$ cat config.mk
export PLATFORM = ihp-sg13g2
export DESIGN_NAME = multicycle_controller_flat
export DESIGN_NICKNAME = d
export VERILOG_FILES = /design/src/rtl/multicycle_controller_if.sv /design/src/rtl/multicycle_controller.sv /design/src/flat_wrapper.sv
export SDC_FILE = /design/constraint.sdc
export NUM_CORES = 1
export LEC_CHECK = 0
export BUFFER_PORTS_ARGS = -buffer_cell sg13g2_buf_4
export CAP_MARGIN = 20
export CORE_MARGIN = 22
export CORE_UTILIZATION = 25
export CTS_CLUSTER_DIAMETER = 80
export DETAILED_ROUTE_END_ITERATION = 10
export PLACE_DENSITY = 0.52
export SYNTH_ARGS = -nofsm -noshare
export SYNTH_HDL_FRONTEND = slang
export SYNTH_SLANG_ARGS = --single-unit
$ cat constraint.sdc
create_clock -name clk -period 1 [get_ports clk]
set_input_delay 0.2 -clock clk [delete_from_list [all_inputs] [get_ports clk]]
set_output_delay 0.2 -clock clk [all_outputs]
set_load 0.05 [all_outputs]
$ cat src/rtl/multicycle_controller_if.sv
// Control bundle between the multi-cycle RV32 controller and its datapath.
// The master side (controller) drives the control and debug signals; the slave side (datapath) drives the instruction fields and Zero.
interface multicycle_controller_if;
    logic [6:0] op;
    logic [2:0] funct3;
    logic       funct7b5;
    logic       Zero;
    logic       PCWrite;
    logic       AdrSrc;
    logic       MemWrite;
    logic       IRWrite;
    logic [1:0] ResultSrc;
    logic [1:0] ALUSrcA;
    logic [1:0] ALUSrcB;
    logic       RegWrite;
    logic [2:0] ALUControl;
    logic [1:0] ImmSrc;
    logic [3:0] state;

    modport master (
        input  op, funct3, funct7b5, Zero,
        output PCWrite, AdrSrc, MemWrite, IRWrite, ResultSrc, ALUSrcA, ALUSrcB,
               RegWrite, ALUControl, ImmSrc, state
    );

    modport slave (
        output op, funct3, funct7b5, Zero,
        input  PCWrite, AdrSrc, MemWrite, IRWrite, ResultSrc, ALUSrcA, ALUSrcB,
               RegWrite, ALUControl, ImmSrc, state
    );
endinterface

$ cat src/rtl/multicycle_controller.sv
// Main control FSM with ALU and immediate decoders for the multi-cycle RV32 core.
// Moore control outputs; only PCWrite also looks at Zero, for the beq decision.
module multicycle_controller #(
    parameter logic [2:0] ALU_ADD = 3'b000,
    parameter logic [2:0] ALU_SUB = 3'b001,
    parameter logic [2:0] ALU_AND = 3'b111,
    parameter logic [2:0] ALU_OR  = 3'b011,
    parameter logic [2:0] ALU_SLT = 3'b101
) (
    input  logic                    clk,
    input  logic                    reset,
    multicycle_controller_if.master bus
);
    localparam logic [3:0] S_FETCH    = 4'd0;
    localparam logic [3:0] S_DECODE   = 4'd1;
    localparam logic [3:0] S_MEMADR   = 4'd2;
    localparam logic [3:0] S_MEMREAD  = 4'd3;
    localparam logic [3:0] S_MEMWB    = 4'd4;
    localparam logic [3:0] S_MEMWRITE = 4'd5;
    localparam logic [3:0] S_EXECR    = 4'd6;
    localparam logic [3:0] S_EXECI    = 4'd7;
    localparam logic [3:0] S_ALUWB    = 4'd8;
    localparam logic [3:0] S_BEQ      = 4'd9;
    localparam logic [3:0] S_JAL      = 4'd10;

    localparam logic [6:0] OP_LW  = 7'b0000011;
    localparam logic [6:0] OP_SW  = 7'b0100011;
    localparam logic [6:0] OP_R   = 7'b0110011;
    localparam logic [6:0] OP_I   = 7'b0010011;
    localparam logic [6:0] OP_BEQ = 7'b1100011;
    localparam logic [6:0] OP_JAL = 7'b1101111;

    logic [3:0] r_state;
    logic [3:0] w_next;
    logic       w_pc_update;
    logic       w_branch;
    logic [1:0] w_alu_op;
    logic       w_ir_write;
    logic       w_mem_write;
    logic       w_reg_write;
    logic       w_adr_src;
    logic [1:0] w_result_src;
    logic [1:0] w_src_a;
    logic [1:0] w_src_b;
    logic [2:0] w_alu_control;
    logic [1:0] w_imm_src;

    always_ff @(posedge clk) begin
        if (reset) r_state <= S_FETCH;
        else       r_state <= w_next;
    end

    always_comb begin
        w_next = S_FETCH;
        case (r_state)
            S_FETCH:  w_next = S_DECODE;
            S_DECODE: begin
                case (bus.op)
                    OP_LW, OP_SW: w_next = S_MEMADR;
                    OP_R:         w_next = S_EXECR;
                    OP_I:         w_next = S_EXECI;
                    OP_BEQ:       w_next = S_BEQ;
                    OP_JAL:       w_next = S_JAL;
                    default:      w_next = S_FETCH;
                endcase
            end
            S_MEMADR:                     w_next = (bus.op == OP_SW) ? S_MEMWRITE : S_MEMREAD;
            S_MEMREAD:                    w_next = S_MEMWB;
            S_EXECR, S_EXECI, S_JAL:      w_next = S_ALUWB;
            default:                      w_next = S_FETCH;
        endcase
    end

    always_comb begin
        w_pc_update  = 1'b0;
        w_branch     = 1'b0;
        w_alu_op     = 2'b00;
        w_ir_write   = 1'b0;
        w_mem_write  = 1'b0;
        w_reg_write  = 1'b0;
        w_adr_src    = 1'b0;
        w_result_src = 2'b00;
        w_src_a      = 2'b00;
        w_src_b      = 2'b00;
        case (r_state)
            S_FETCH: begin
                w_ir_write = 1'b1; w_src_b = 2'b10; w_result_src = 2'b10; w_pc_update = 1'b1;
            end
            S_DECODE:   begin w_src_a = 2'b01; w_src_b = 2'b01; end
            S_MEMADR:   begin w_src_a = 2'b10; w_src_b = 2'b01; end
            S_MEMREAD:  w_adr_src = 1'b1;
            S_MEMWB:    begin w_result_src = 2'b01; w_reg_write = 1'b1; end
            S_MEMWRITE: begin w_adr_src = 1'b1; w_mem_write = 1'b1; end
            S_EXECR:    begin w_src_a = 2'b10; w_src_b = 2'b00; w_alu_op = 2'b10; end
            S_EXECI:    begin w_src_a = 2'b10; w_src_b = 2'b01; w_alu_op = 2'b10; end
            S_ALUWB:    w_reg_write = 1'b1;
            S_BEQ:      begin w_src_a = 2'b10; w_alu_op = 2'b01; w_branch = 1'b1; end
            S_JAL:      begin w_src_a = 2'b01; w_src_b = 2'b10; w_pc_update = 1'b1; end
            default:    ;
        endcase
    end

    // op[5] separates R-type from I-type, so addi never turns into sub.
    always_comb begin
        w_alu_control = ALU_ADD;
        case (w_alu_op)
            2'b01: w_alu_control = ALU_SUB;
            2'b10: begin
                case (bus.funct3)
                    3'b000:  w_alu_control = (bus.op[5] & bus.funct7b5) ? ALU_SUB : ALU_ADD;
                    3'b010:  w_alu_control = ALU_SLT;
                    3'b110:  w_alu_control = ALU_OR;
                    3'b111:  w_alu_control = ALU_AND;
                    default: w_alu_control = ALU_ADD;
                endcase
            end
            default: w_alu_control = ALU_ADD;
        endcase
    end

    always_comb begin
        w_imm_src = 2'b00;
        case (bus.op)
            OP_SW:   w_imm_src = 2'b01;
            OP_BEQ:  w_imm_src = 2'b10;
            OP_JAL:  w_imm_src = 2'b11;
            default: w_imm_src = 2'b00;
        endcase
    end

    // Write enables are masked while reset is held so an aborted instruction commits nothing.
    assign bus.PCWrite    = ~reset & (w_pc_update | (w_branch & bus.Zero));
    assign bus.IRWrite    = ~reset & w_ir_write;
    assign bus.MemWrite   = ~reset & w_mem_write;
    assign bus.RegWrite   = ~reset & w_reg_write;
    assign bus.AdrSrc     = w_adr_src;
    assign bus.ResultSrc  = w_result_src;
    assign bus.ALUSrcA    = w_src_a;
    assign bus.ALUSrcB    = w_src_b;
    assign bus.ALUControl = w_alu_control;
    assign bus.ImmSrc     = w_imm_src;
    assign bus.state      = r_state;
endmodule

$ cat src/flat_wrapper.sv
// flat-port wrapper written by rule: the top's interface ports become plain ports
module multicycle_controller_flat 
#(
    parameter logic [2:0] ALU_ADD = 3'b000,
    parameter logic [2:0] ALU_SUB = 3'b001,
    parameter logic [2:0] ALU_AND = 3'b111,
    parameter logic [2:0] ALU_OR  = 3'b011,
    parameter logic [2:0] ALU_SLT = 3'b101
)
  (clk, reset, bus_op, bus_funct3, bus_funct7b5, bus_Zero, bus_PCWrite, bus_AdrSrc, bus_MemWrite, bus_IRWrite, bus_ResultSrc, bus_ALUSrcA, bus_ALUSrcB, bus_RegWrite, bus_ALUControl, bus_ImmSrc, bus_state);
  multicycle_controller_if bus_i ();
  input  logic clk;
  input  logic reset;
  input wire logic [$bits(bus_i.op)-1:0] bus_op;
  input wire logic [$bits(bus_i.funct3)-1:0] bus_funct3;
  input wire logic [$bits(bus_i.funct7b5)-1:0] bus_funct7b5;
  input wire logic [$bits(bus_i.Zero)-1:0] bus_Zero;
  output wire logic [$bits(bus_i.PCWrite)-1:0] bus_PCWrite;
  output wire logic [$bits(bus_i.AdrSrc)-1:0] bus_AdrSrc;
  output wire logic [$bits(bus_i.MemWrite)-1:0] bus_MemWrite;
  output wire logic [$bits(bus_i.IRWrite)-1:0] bus_IRWrite;
  output wire logic [$bits(bus_i.ResultSrc)-1:0] bus_ResultSrc;
  output wire logic [$bits(bus_i.ALUSrcA)-1:0] bus_ALUSrcA;
  output wire logic [$bits(bus_i.ALUSrcB)-1:0] bus_ALUSrcB;
  output wire logic [$bits(bus_i.RegWrite)-1:0] bus_RegWrite;
  output wire logic [$bits(bus_i.ALUControl)-1:0] bus_ALUControl;
  output wire logic [$bits(bus_i.ImmSrc)-1:0] bus_ImmSrc;
  output wire logic [$bits(bus_i.state)-1:0] bus_state;
  assign bus_i.op = bus_op;
  assign bus_i.funct3 = bus_funct3;
  assign bus_i.funct7b5 = bus_funct7b5;
  assign bus_i.Zero = bus_Zero;
  assign bus_PCWrite = bus_i.PCWrite;
  assign bus_AdrSrc = bus_i.AdrSrc;
  assign bus_MemWrite = bus_i.MemWrite;
  assign bus_IRWrite = bus_i.IRWrite;
  assign bus_ResultSrc = bus_i.ResultSrc;
  assign bus_ALUSrcA = bus_i.ALUSrcA;
  assign bus_ALUSrcB = bus_i.ALUSrcB;
  assign bus_RegWrite = bus_i.RegWrite;
  assign bus_ALUControl = bus_i.ALUControl;
  assign bus_ImmSrc = bus_i.ImmSrc;
  assign bus_state = bus_i.state;
  multicycle_controller #(.ALU_ADD(ALU_ADD), .ALU_SUB(ALU_SUB), .ALU_AND(ALU_AND), .ALU_OR(ALU_OR), .ALU_SLT(ALU_SLT)) u_core (.clk(clk), .reset(reset), .bus(bus_i));
endmodule
After elaboration in Yosys (flattened, before gate mapping)
Index checks and enable logic that the tools add are counted.
{ "classes": {"reduce_logical": 11, "n_bitwise": 8, "muxes": 17, "n_eq_ne": 21} }
{ "ops": {"columns": ["op", "n"], "rows": [
  ["$pmux W4 S5", 2],
  ["$eq A4 B3 Y1 const B", 4],
  ["$pmux W2 S2", 4],
  ["$eq A7 B6 Y1 const B", 2],
  ["$eq A7 B7 Y1 const B", 2],
  ["$eq A4 B4 Y1 const B", 3],
  ["$pmux W3 S4", 1],
  ["$reduce_or A2 Y1", 6],
  ["$eq A4 B2 Y1 const B", 2],
  ["$eq A7 B2 Y1 const B", 1],
  ["$eq A7 B5 Y1 const B", 1],
  ["$mux W1", 7],
  ["$and A1 B1 Y1", 6],
  ["$eq A3 B3 Y1 const B", 2],
  ["$pmux W2 S3", 1],
  ["$pmux W3 S2", 1],
  ["$reduce_or A3 Y1", 2],
  ["$eq A4 B1 Y1 const B", 1],
  ["$logic_not A4 Y1", 1],
  ["$reduce_or A4 Y1", 1],
  ["$eq A3 B2 Y1 const B", 1],
  ["$logic_not A3 Y1", 1],
  ["$mux W3", 1],
  ["$eq A2 B1 Y1 const B", 1],
  ["other kinds (3)", 3]
]} }
{ "word_totals": {"out_inout_bits": 20, "in_bits": 14, "regBits": 4, "elab_cells": 58} }

Depth between registers and ports, before layout
Gate-level depths: netlist (run 1).
{ "logic_depth": {"ltp_word": 5, "depth_mapped": 5, "ltp_nobuf": 4} }

Worst setup path before layout (run 1)
No wires, ideal clock.
{ "synth_timing": {"path_type": "reg-to-output", "from": "reg u_core.r_state[3] (netlist: u_core.bus.state[3])", "to": "out bus_RegWrite", "setup_slack_ps": -545, "stages_incl_launch_ff": 6, "arrival_time_ps": 1345, "path_buffers": 1, "cell_sequence": "dfrbpq_1 -> buf_2 -> inv_1 -> nor2_1 -> nor2_1 -> nor4_1"} }
{ "synth_between": {"elab_chain_cells": 4} }
{ "synth_rtl": {"columns": ["item", "line_no", "rtl"], "rows": [
  ["from (decl)", "multicycle_controller.sv:33", "logic [3:0] r_state;"],
  ["from (signal assigned)", "multicycle_controller.sv:50", "else r_state <= w_next;"],
  ["$eq A4 B4 Y1 or $eq A4 B3 Y1 (tied branches)", "multicycle_controller.sv:85", "case (r_state)"],
  ["$reduce_or A2 Y1 (no source line) (*)", null, null],
  ["$mux W1 (*)", "multicycle_controller.sv:85", null],
  ["$and A1 B1 Y1 (*)", "multicycle_controller.sv:135", "assign bus.RegWrite = ~reset & w_reg_write;"],
  ["to (decl)", "flat_wrapper.sv:25", "output wire logic [$bits(bus_i.RegWrite)-1:0] bus_RegWrite;"]
]} }
Every way passes the cells marked *; elsewhere a longest branch is shown, timed or not.

Worst setup path in the final report (run 1)
{ "layout_timing": {"from": "reg u_core.r_state[3] (netlist: u_core.bus.state[3])", "to": "out bus_PCWrite"} }
{ "layout_between": {"elab_chain_cells": 5} }
{ "layout_rtl": {"columns": ["item", "line_no", "rtl"], "rows": [
  ["$eq A4 B4 Y1 or $logic_not A4 Y1 (tied branches)", "multicycle_controller.sv:85", null],
  ["$reduce_or A2 Y1 (no source line) or $mux W1 (tied branches)", null, null],
  ["$mux W1 or $and A1 B1 Y1 (tied branches)", "multicycle_controller.sv:85, multicycle_controller.sv:132", null],
  ["$or A1 B1 Y1 (*)", "multicycle_controller.sv:132", "assign bus.PCWrite = ~reset & (w_pc_update | (w_branch & bus.Zero));"],
  ["$and A1 B1 Y1 (*)", "multicycle_controller.sv:132", null],
  ["to (decl)", "flat_wrapper.sv:18", "output wire logic [$bits(bus_i.PCWrite)-1:0] bus_PCWrite;"]
]} }
Marks and branches as above.

==> run_results.csv, run 1 <==
group,metric,value,unit
critical_path,worstPathRequired,0.80,ns
critical_path,end_kind,"output port",
synth,synthSimpleGateAreaFrac,43.53,%
pwr,peakVddDrop,2.404,mV
die,coreArea,0.003832,sq mm
route,num_vias,764,
placement,place.gp.congestion,0.5128,
synth,synth_mux_area_share,1.979,%
synth,synth_area_leaders,"dfrbpq_1 19%, nor2_1 7.9%, xnor2_1 7.2%",
die,start_util,26.33,%
cells_and_area,area_growth,98.20,%
sta,setup_ws,-0.1286,ns
clock_network,clock_sinks,4,
route,wl_metal3,1301,um
clock_network,cts_buffers,3,
pwr,p_leak,135.1,nW
critical_path,reg2reg_from,"u_core.bus.state[3]",
route,ant_nets,0,
sta,final.setup.tns,-0.8445,ns
cells_and_area,n_antenna_cell,0,
synth,synth_xor_area_share,7.195,%
min_path,hp-class,"in -> reg",
route,vias_per_cell,5.162,
sta,period_needed,1.129,ns
synth,synth_top_area_share,19.43,%
route,drc,0,
critical_path,crit_arrival,0.93,ns
synth,postSynthAreaPerCell,12.15,sq um
die,fp.dieW,107.5,um
die,fp.dieH,107.5,um
clock_network,clkTransAtPathRegs,0.03,ns
synth,yosysWarnings,1,
synth,ys_seq_area_share,19.43,%
cells_and_area,drive_above_1_share,52.70,%
grt,grt_max_degree,9,
grt,antenna_found_initial,0,
sta,slew_viol_final,0,
cells_and_area,layout_commonest_cell,"buf_4",
sta,rsz0062_at_grt,"yes",
synth,synth_ff_type,"dfrbpq_1",
critical_path,crit_type,"reg -> out",
synth,synth-seq-cells,4,
critical_path,cp_max_fo,6,
synth,synth_cell_types,28,
critical_path,critical_path.startpoint,"u_core.bus.state[3]",
synth,synth_area,0.001009,sq mm
critical_path,rr_endpoint,"u_core.bus.state[0]",
cells_and_area,fin_cells,148,
sta,skew,0.004722,ns
status,status,"finished, violations left",
synth,netlist_instances,83,
route,wl_per_cell,23.03,um
sta,fanout_violations,0,
critical_path,critPathCapture,"bus_PCWrite",
grt,grt_pass1_vias,775,
placement,place_hpwl,2686,um
pwr,power_density,280.6,mW/mm^2
route,top_layer,"Metal4",
die,taps,0,
route,drtIter0Drc,46,
synth,yosys.area.top_type,"dfrbpq_1",
critical_path,r2r_setup_slack,0.09,ns
synth,synth_compound_area_share,17.08,%
cells_and_area,final_cell_mix,"21 x buf_4, 19 x buf_1, 17 x buf_8",
clock_network,clockBufferDepth,2,
sta,hold_viol_final,0,
sta,period_share,112.9,%
clock_network,cts_max_level,1,
placement,io_buffers,33,
die,die_area,0.01156,sq mm
sta,max_slew.worst_pin.slew,0.1434,ns
sta,max_freq,886.1,MHz
clock_network,root_buffer,"buf_2",
sta,slew_headroom,94.28,%
status,violations,"setup timing",
clock_network,cts_tree,"built",
synth,synth_comb_area_leader,"simple AND/OR/NAND/NOR gates",
clock_network,clk_latency,0.14,ns
flow_run,maxCapViolations,0,
grt,overflow,0,
cells_and_area,largest_register_ffs,4,
route,drt_pass1_iterations,4,
sta,setup_viol_count_final,13,
cells_and_area,final_nets,164,
die,ios,34,
grt,grt_pass1_wl,5097,um
route,metal2_length,2089,um
placement,post-place-ws,0.01021,ns
die,num_rows,16,
route,metal4_length,18,um
grt,grtUsageTotal,4.158,%
critical_path,r2r_cells,6,
critical_path,critPathLaunchType,"flop",
route,totalWireLength,3409,um
placement,dp_cells,125,
synth_stat cells, drive strengths merged, types with 3 or more instances:
cell and count:
nor2 11, nor3 8, o21ai 6, a21oi 5, buf 5, nand2b 5, nand3 5, xnor2 5
dfrbpq 4, nor2b 4, a22oi 3, and4 3, inv 3, nand2 3
critical path, cell delays in order (launching register included):
cell	delay (ns)
dfrbpq_2	0.19
buf_8	0.08
buf_8	0.07
o21ai_1	0.09
a22oi_1	0.10
nor3_2	0.14
buf_8	0.12
power by group:
part,internal (mW),switching [mW]
Combinational,0.119,0.113
Sequential,0.222,0.00330
Clock,0.0586,0.0444
Total,0.400,0.161
repair_timing:
item / in CTS / in global routing
endpoints found under the hold margin: 0 / 0
endpoints found under the setup margin: 13 / 15
resized for setup: 21 / 12
cloned: 0 / 0
hold buffers: 0 / 0
setup buffers: 10 / 10
pin swaps: 11 / 18
kinds of logic (layout without fill, tap and decap cells):
logic type	count (synthesis)	count (layout)
simple gates	47	47
compound gates	17	17
buf+inv	8	70
xor+xnor	5	5
flops	4	4
other cells	1	4
mux	1	1
per-stage QoR:
| step | hold slack (ns) | power [mW] | cell area, sq um | utilization [%] |
|---|---|---|---|---|
| final | 0.2241 | 0.5611 | 1999 | 52.18 |
| after global routing | 0.2318 | 0.5862 | 1999 | 52.18 |
| after CTS | 0.2241 | 0.5431 | 1849 | 48.25 |
| after detailed placement | 0.3719 | 0.4166 | 1618 | 42.23 |
| after global placement | 0.3734 | 0.4150 | 1618 | 42.23 |
| after floorplan | 0.2557 | 0.3367 | 1183 | - |
layout make-up:
class / count / area, sq um
Tie cell: 4 / 29.03
Fill cell: 228 / 1833
Inverter: 3 / 23.59
Multi-Input combinational cell: 70 / 809.2
Sequential cell: 4 / 203.2
Timing Repair Buffer: 64 / 907.2
Clock buffer: 3 / 27.22
metal layers:
| metal | vias up | global-route usage [%] |
|---|---|---|
| Metal1 | 418 | - |
| Metal2 | 342 | 11.99 |
| Metal3 | 4 | 5.525 |
| Metal4 | 0 | 0 |
| Metal5 | - | 0 |
worst min-delay path by stage:
stage,from,endpoint,depth (start not counted)
after global placement,reset,u_core.bus.state[0],2
after detailed placement,reset,u_core.bus.state[0],2
after global routing,reset,u_core.bus.state[0],2
after CTS,reset,u_core.bus.state[0],2
final,reset,u_core.bus.state[0],2
after floorplan,reset,u_core.bus.state[0],1
(Power assumes the default switching activity.)
==> inputs of run 2 (changes only) <==
- MAX_ROUTING_LAYER: unset -> Metal4
==> run 2 against run 1 <==
The flow still finishes with violations (setup timing). Global-route usage grew 1.6 points. Critical path depth unchanged. Utilization up 0.38 points. Sequential share of layout area shrank 0.073 points. Cell area rose by 0.73%. Non-clock buffer count unchanged.
==> run_results.csv, run 2 (same netlist as run 1, synthesis figures left out) <==
group,metric,value,unit
die,start_util,26.33,%
pwr,peakVddDrop,2.378,mV
placement,postPlaceCellArea,0.001618,sq mm
route,vias_per_cell,5.209,
critical_path,worstPathRequired,0.80,ns
clock_network,clock_sinks,4,
sta,max_freq,885.4,MHz
critical_path,slowest_stage,"dfrbpq_2",
clock_network,cts_buffers,3,
sta,setup_ws,-0.1295,ns
critical_path,cp_cell_sequence,"buf_8 -> buf_8 -> o21ai_1 -> a22oi_1 -> nor3_2 -> buf_8",
placement,place.gp.congestion,0.6355,
clock_network,clk_latency,0.14,ns
route,drt_pass1_iterations,4,
sta,skew,0.002745,ns
route,num_vias,771,
placement,io_buffers,33,
sta,slew_viol_final,0,
route,ant_nets,0,
cells_and_area,final_cell_mix,"21 x buf_4, 19 x buf_1, 18 x buf_8",
grt,grt_busiest_layer,"Metal2",
sta,rsz0062_at_grt,"yes",
critical_path,critPathMostFrequentCell,"buf_8",
clock_network,cts_tree,"built",
critical_path,slowest_delay,0.19,ns
critical_path,end_kind,"output port",
grt,grtUsagemetal4,0,%
placement,place_hpwl,2686,um
clock_network,hold_buffers,0,
die,taps,0,
critical_path,cp_num_buf_inv,3,
cells_and_area,final_area,0.002014,sq mm
sta,max_slew.worst_pin.slew,0.1472,ns
grt,metal3_usage,5.557,%
die,num_rows,16,
die,fp.dieW,107.5,um
route,wl_per_cell,23.07,um
grt,grtUsageTotal,5.806,%
status,violations,"setup timing",
cells_and_area,final_nets,164,
sta,slew_headroom,94.13,%
sta,setup_viol_count_final,13,
min_path,hp-class,"in -> reg",
sta,fanout_violations,0,
sta,hold_viol_final,0,
route,drtIter0Drc,47,
cells_and_area,area_growth,99.64,%
grt,antenna_found_initial,0,
die,coreArea,0.003832,sq mm
critical_path,cp_max_fo,6,
cells_and_area,layout_commonest_cell,"buf_4",
clock_network,clkTransAtPathRegs,0.03,ns
grt,grt_max_degree,9,
clock_network,cts_max_level,1,
critical_path,crit_type,"reg -> out",
flow_run,maxCapViolations,0,
sta,period_needed,1.129,ns
clock_network,clockBufferDepth,2,
critical_path,crit_arrival,0.93,ns
clock_network,root_buffer,"buf_2",
die,fp.dieH,107.5,um
critical_path,critPathLaunchType,"flop",
cells_and_area,fin_cells,148,
route,drc,0,
grt,grt_pass1_wl,5090,um
placement,post-place-ws,0.01021,ns
cells_and_area,n_antenna_cell,0,
cells_and_area,largest_register_ffs,4,
route,totalWireLength,3415,um
pwr,power_density,280.4,mW/mm^2
critical_path,cp_top_family,"buffers and inverters",
die,die_area,0.01156,sq mm
cells_and_area,drive_above_1_share,52.70,%
placement,dp_cells,125,
sta,period_share,112.9,%
grt,overflow,0,
die,ios,34,
pwr,p_leak,135.2,nW
grt,grt_util_metal2,11.95,%
status,status,"finished, violations left",
grt,grt_pass1_vias,797,
[run 2: power by group]
group | total (mW) | switching [mW] | internal [mW]
clock network | 0.101 | 0.0426 | 0.0585
registers | 0.225 | 0.00327 | 0.222
logic | 0.238 | 0.114 | 0.123
total | 0.565 | 0.160 | 0.404
[run 2: final timing paths]
| kind | from | endpoint | slack [ns] | depth (start not counted) |
|---|---|---|---|---|
| hold / removal | reset | u_core.bus.state[0] | 0.23 | 2 |
| setup / recovery | u_core.bus.state[3] | bus_PCWrite | -0.13 | 6 |
| setup reg to reg | u_core.bus.state[3] | u_core.bus.state[0] | 0.09 | 6 |
| hold reg to reg | u_core.bus.state[3] | u_core.bus.state[0] | 0.44 | 4 |
[run 2: cell type report]
type	count	area, sq um
Clock buffer	3	27.22
Fill cell	227	1818
Tie cell	4	29.03
Inverter	3	23.59
Timing Repair Buffer	64	921.7
Sequential cell	4	203.2
Multi-Input combinational cell	70	809.2
[run 2: repair_timing]
action / 4_1_cts / 5_1_grt
setup endpoints to repair: 13 / 15
gates resized for setup: 21 / 13
setup buffers: 10 / 10
pin swaps: 11 / 18
[run 2: routing by layer]
metal,part of all wire [%],routed length [um]
Metal2,61,2080
Metal3,39,1316
Metal5,0,0
Metal4,0.53,18
[run 2: metrics by stage]
| stage | power (mW) | hold slack, ns | utilization, % | TNS (ns) |
|---|---|---|---|---|
| 5_1_grt | 0.5910 | 0.2319 | 52.56 | -1.549 |
| 2_1_floorplan | 0.3367 | 0.2557 | - | -0.5469 |
| 4_1_cts | 0.5431 | 0.2241 | 48.25 | -0.4749 |
| 3_5_place_dp | 0.4166 | 0.3719 | 42.23 | 0 |
| 3_3_place_gp | 0.4150 | 0.3734 | 42.23 | 0 |
| 6_report | 0.5647 | 0.2251 | 52.56 | -0.8474 |
==> inputs of run 3 (changes only) <==
- CORE_AREA: unset -> 22 22 85 88
- CORE_MARGIN: 22 -> unset
- CORE_UTILIZATION: 25 -> unset
- DIE_AREA: unset -> 0 0 107 110
- PLACE_DENSITY: 0.52 -> 0.54
==> run 3 against run 2 <==
Critical path depth decreased by 2. Global-route usage down 0.60 points. Flip-flop and latch count stayed put. Cell area decreased by 2.5%. Highest routed layer unchanged. First-iteration DRC count increased by 30%. Count of clock-buffer cells in the layout unchanged. The flow still finishes with violations (setup timing). Combinational power fell by 4%.
==> run_results.csv, run 3 (same netlist as run 1, synthesis figures left out) <==
group,metric,value,unit
route,wl_per_cell,21.97,um
sta,skew,0.001719,ns
pwr,pwr-share-comb,41.4,%
route,num_vias,758,
critical_path,worstPathRequired,0.80,ns
pwr,intPower,399.8,uW
pwr,switchingPower,153.5,uW
die,num_rows,17,
route,ant_nets,0,
clock_network,clk_latency,0.13,ns
route,drt_pass1_iterations,4,
status,status,"finished, violations left",
critical_path,cp_cell_sequence,"or2_2 -> or2_2 -> nor3_2 -> buf_8",
die,taps,0,
cells_and_area,n_antenna_cell,0,
placement,postPlaceCellArea,0.001588,sq mm
min_path,hp-class,"in -> reg",
sta,period_needed,1.089,ns
pwr,swShare,27.73,%
critical_path,critPathMostFrequentCell,"or2_2",
cells_and_area,final_cell_mix,"24 x buf_4, 21 x buf_1, 15 x buf_8",
sta,fanout_violations,0,
critical_path,worst-path-stages,4,
sta,setup_ws,-0.08890,ns
critical_path,slowest_delay,0.23,ns
die,start_util,24.97,%
sta,slew_viol_final,0,
clock_network,cts_tree,"built",
critical_path,critPathLaunchType,"flop",
critical_path,crit_arrival,0.89,ns
cells_and_area,final_util,48.59,%
route,vias_per_cell,5.156,
placement,io_buffers,33,
grt,overflow,0,
route,drtIter0Drc,61,
sta,hold_viol_final,0,
pwr,clockPowerShare,17.6,%
grt,antenna_found_initial,0,
grt,grt_pass1_vias,797,
cells_and_area,fin_cells,147,
cells_and_area,final_area,0.001963,sq mm
die,coreArea,0.004041,sq mm
critical_path,cp_max_fo,7,
cells_and_area,final_nets,163,
sta,final.setup.tns,-0.4773,ns
clock_network,cts_buffers,3,
route,drc,0,
placement,dp_cells,124,
critical_path,critical_path.startpoint,"u_core.bus.state[3]",
die,ios,34,
sta,max_freq,918.4,MHz
critical_path,slowest_stage,"dfrbpq_2",
critical_path,reg2reg_from,"u_core.bus.state[3]",
flow_run,maxCapViolations,0,
clock_network,cts_max_level,1,
cells_and_area,area_growth,94.60,%
grt,grtUsageTotal,5.202,%
sta,slew_headroom,94.45,%
sta,setup_viol_count_final,10,
critical_path,critPathCapture,"bus_IRWrite",
die,die_area,0.01177,sq mm
critical_path,crit_type,"reg -> out",
clock_network,root_buffer,"buf_2",
clock_network,hold_buffers,0,
critical_path,end_kind,"output port",
cells_and_area,drive_above_1_share,49.66,%
status,violations,"setup timing",
pwr,p_seq_share,41.1,%
critical_path,r2r_setup_slack,0.02,ns
clock_network,clkTransAtPathRegs,0.03,ns
critical_path,cp_num_buf_inv,1,
cells_and_area,layout_commonest_cell,"buf_4",
critical_path,r2r_cells,6,
critical_path,rr_endpoint,"u_core.bus.state[0]",
pwr,power_density,281.9,mW/mm^2
cells_and_area,largest_register_ffs,4,
sta,max_slew.worst_pin.slew,0.1391,ns
pwr,p_leak,145.7,nW
clock_network,clockBufferDepth,2,
placement,place_hpwl,2552,um
grt,grt_pass1_wl,4802,um
die,fp.dieW,107,um
critical_path,cp_top_family,"simple AND/OR/NAND/NOR gates",
placement,place.gp.congestion,0.6464,
grt,grt_max_degree,8,
sta,period_share,108.9,%
die,fp.dieH,110,um
clock_network,clock_sinks,4,
route,totalWireLength,3229,um
sta,rsz0062_at_grt,"yes",
pwr,peakVddDrop,2.295,mV
==> run 3: power by group through the flow <==
| stage | sequential (mW) | combinational [mW] | clock, mW |
|---|---|---|---|
| floorplan | 0.233 | 0.103 | 0 |
| global placement | 0.230 | 0.183 | 0 |
| detailed placement | 0.230 | 0.183 | 0 |
| CTS | 0.227 | 0.218 | 0.0975 |
| global route | 0.228 | 0.244 | 0.108 |
| finish | 0.227 | 0.229 | 0.0972 |
==> run 3: per-stage QoR <==
step	hold slack, ns	setup slack, ns	power (mW)
2_1_floorplan	0.2557	-0.1398	0.3367
3_3_place_gp	0.3730	0.02984	0.4124
3_5_place_dp	0.3691	0.02164	0.4124
4_1_cts	0.2270	-0.07523	0.5434
5_1_grt	0.2243	-0.1442	0.5797
6_report	0.2279	-0.08890	0.5534
==> run 3: repair_timing <==
action,4_1_cts,5_1_grt
gates resized for setup,18,9
setup endpoints to repair,13,14
setup buffers,10,11
pin swaps,8,11
==> run 3: per-layer routing <==
layer,routed length (um),track usage (%),up-vias
Metal2,1894,10.09,326
Metal5,0,-,-
Metal1,-,-,421
Metal4,33,0,0
Metal3,1301,5.446,11
==> run 3: worst reg2reg max path, stage delays in order, from the launching register on <==
cell,delay (ns)
dfrbpq_2,0.23
or2_2,0.17
buf_8,0.08
buf_1,0.09
nor3_2,0.07
nand3_1,0.08
a221oi_1,0.12
==> run 3: area by class of cell <==
cell class | instances | area (sq um)
Timing Repair Buffer | 63 | 881.8
Clock buffer | 3 | 27.22
Sequential cell | 4 | 203.2
Tie cell | 4 | 29.03
Fill cell | 258 | 2077
Inverter | 3 | 19.96
Multi-Input combinational cell | 70 | 802.0
==> run 3: how the worst min path moves through the flow <==
stage               depth (start not counted)  slack [ns]             endpoint   from
floorplan                                   1        0.26  u_core.bus.state[0]  reset
global placement                            2        0.37  u_core.bus.state[0]  reset
detailed placement                          2        0.37  u_core.bus.state[0]  reset
CTS                                         2        0.23  u_core.bus.state[0]  reset
global route                                2        0.22  u_core.bus.state[0]  reset
finish                                      2        0.23  u_core.bus.state[0]  reset
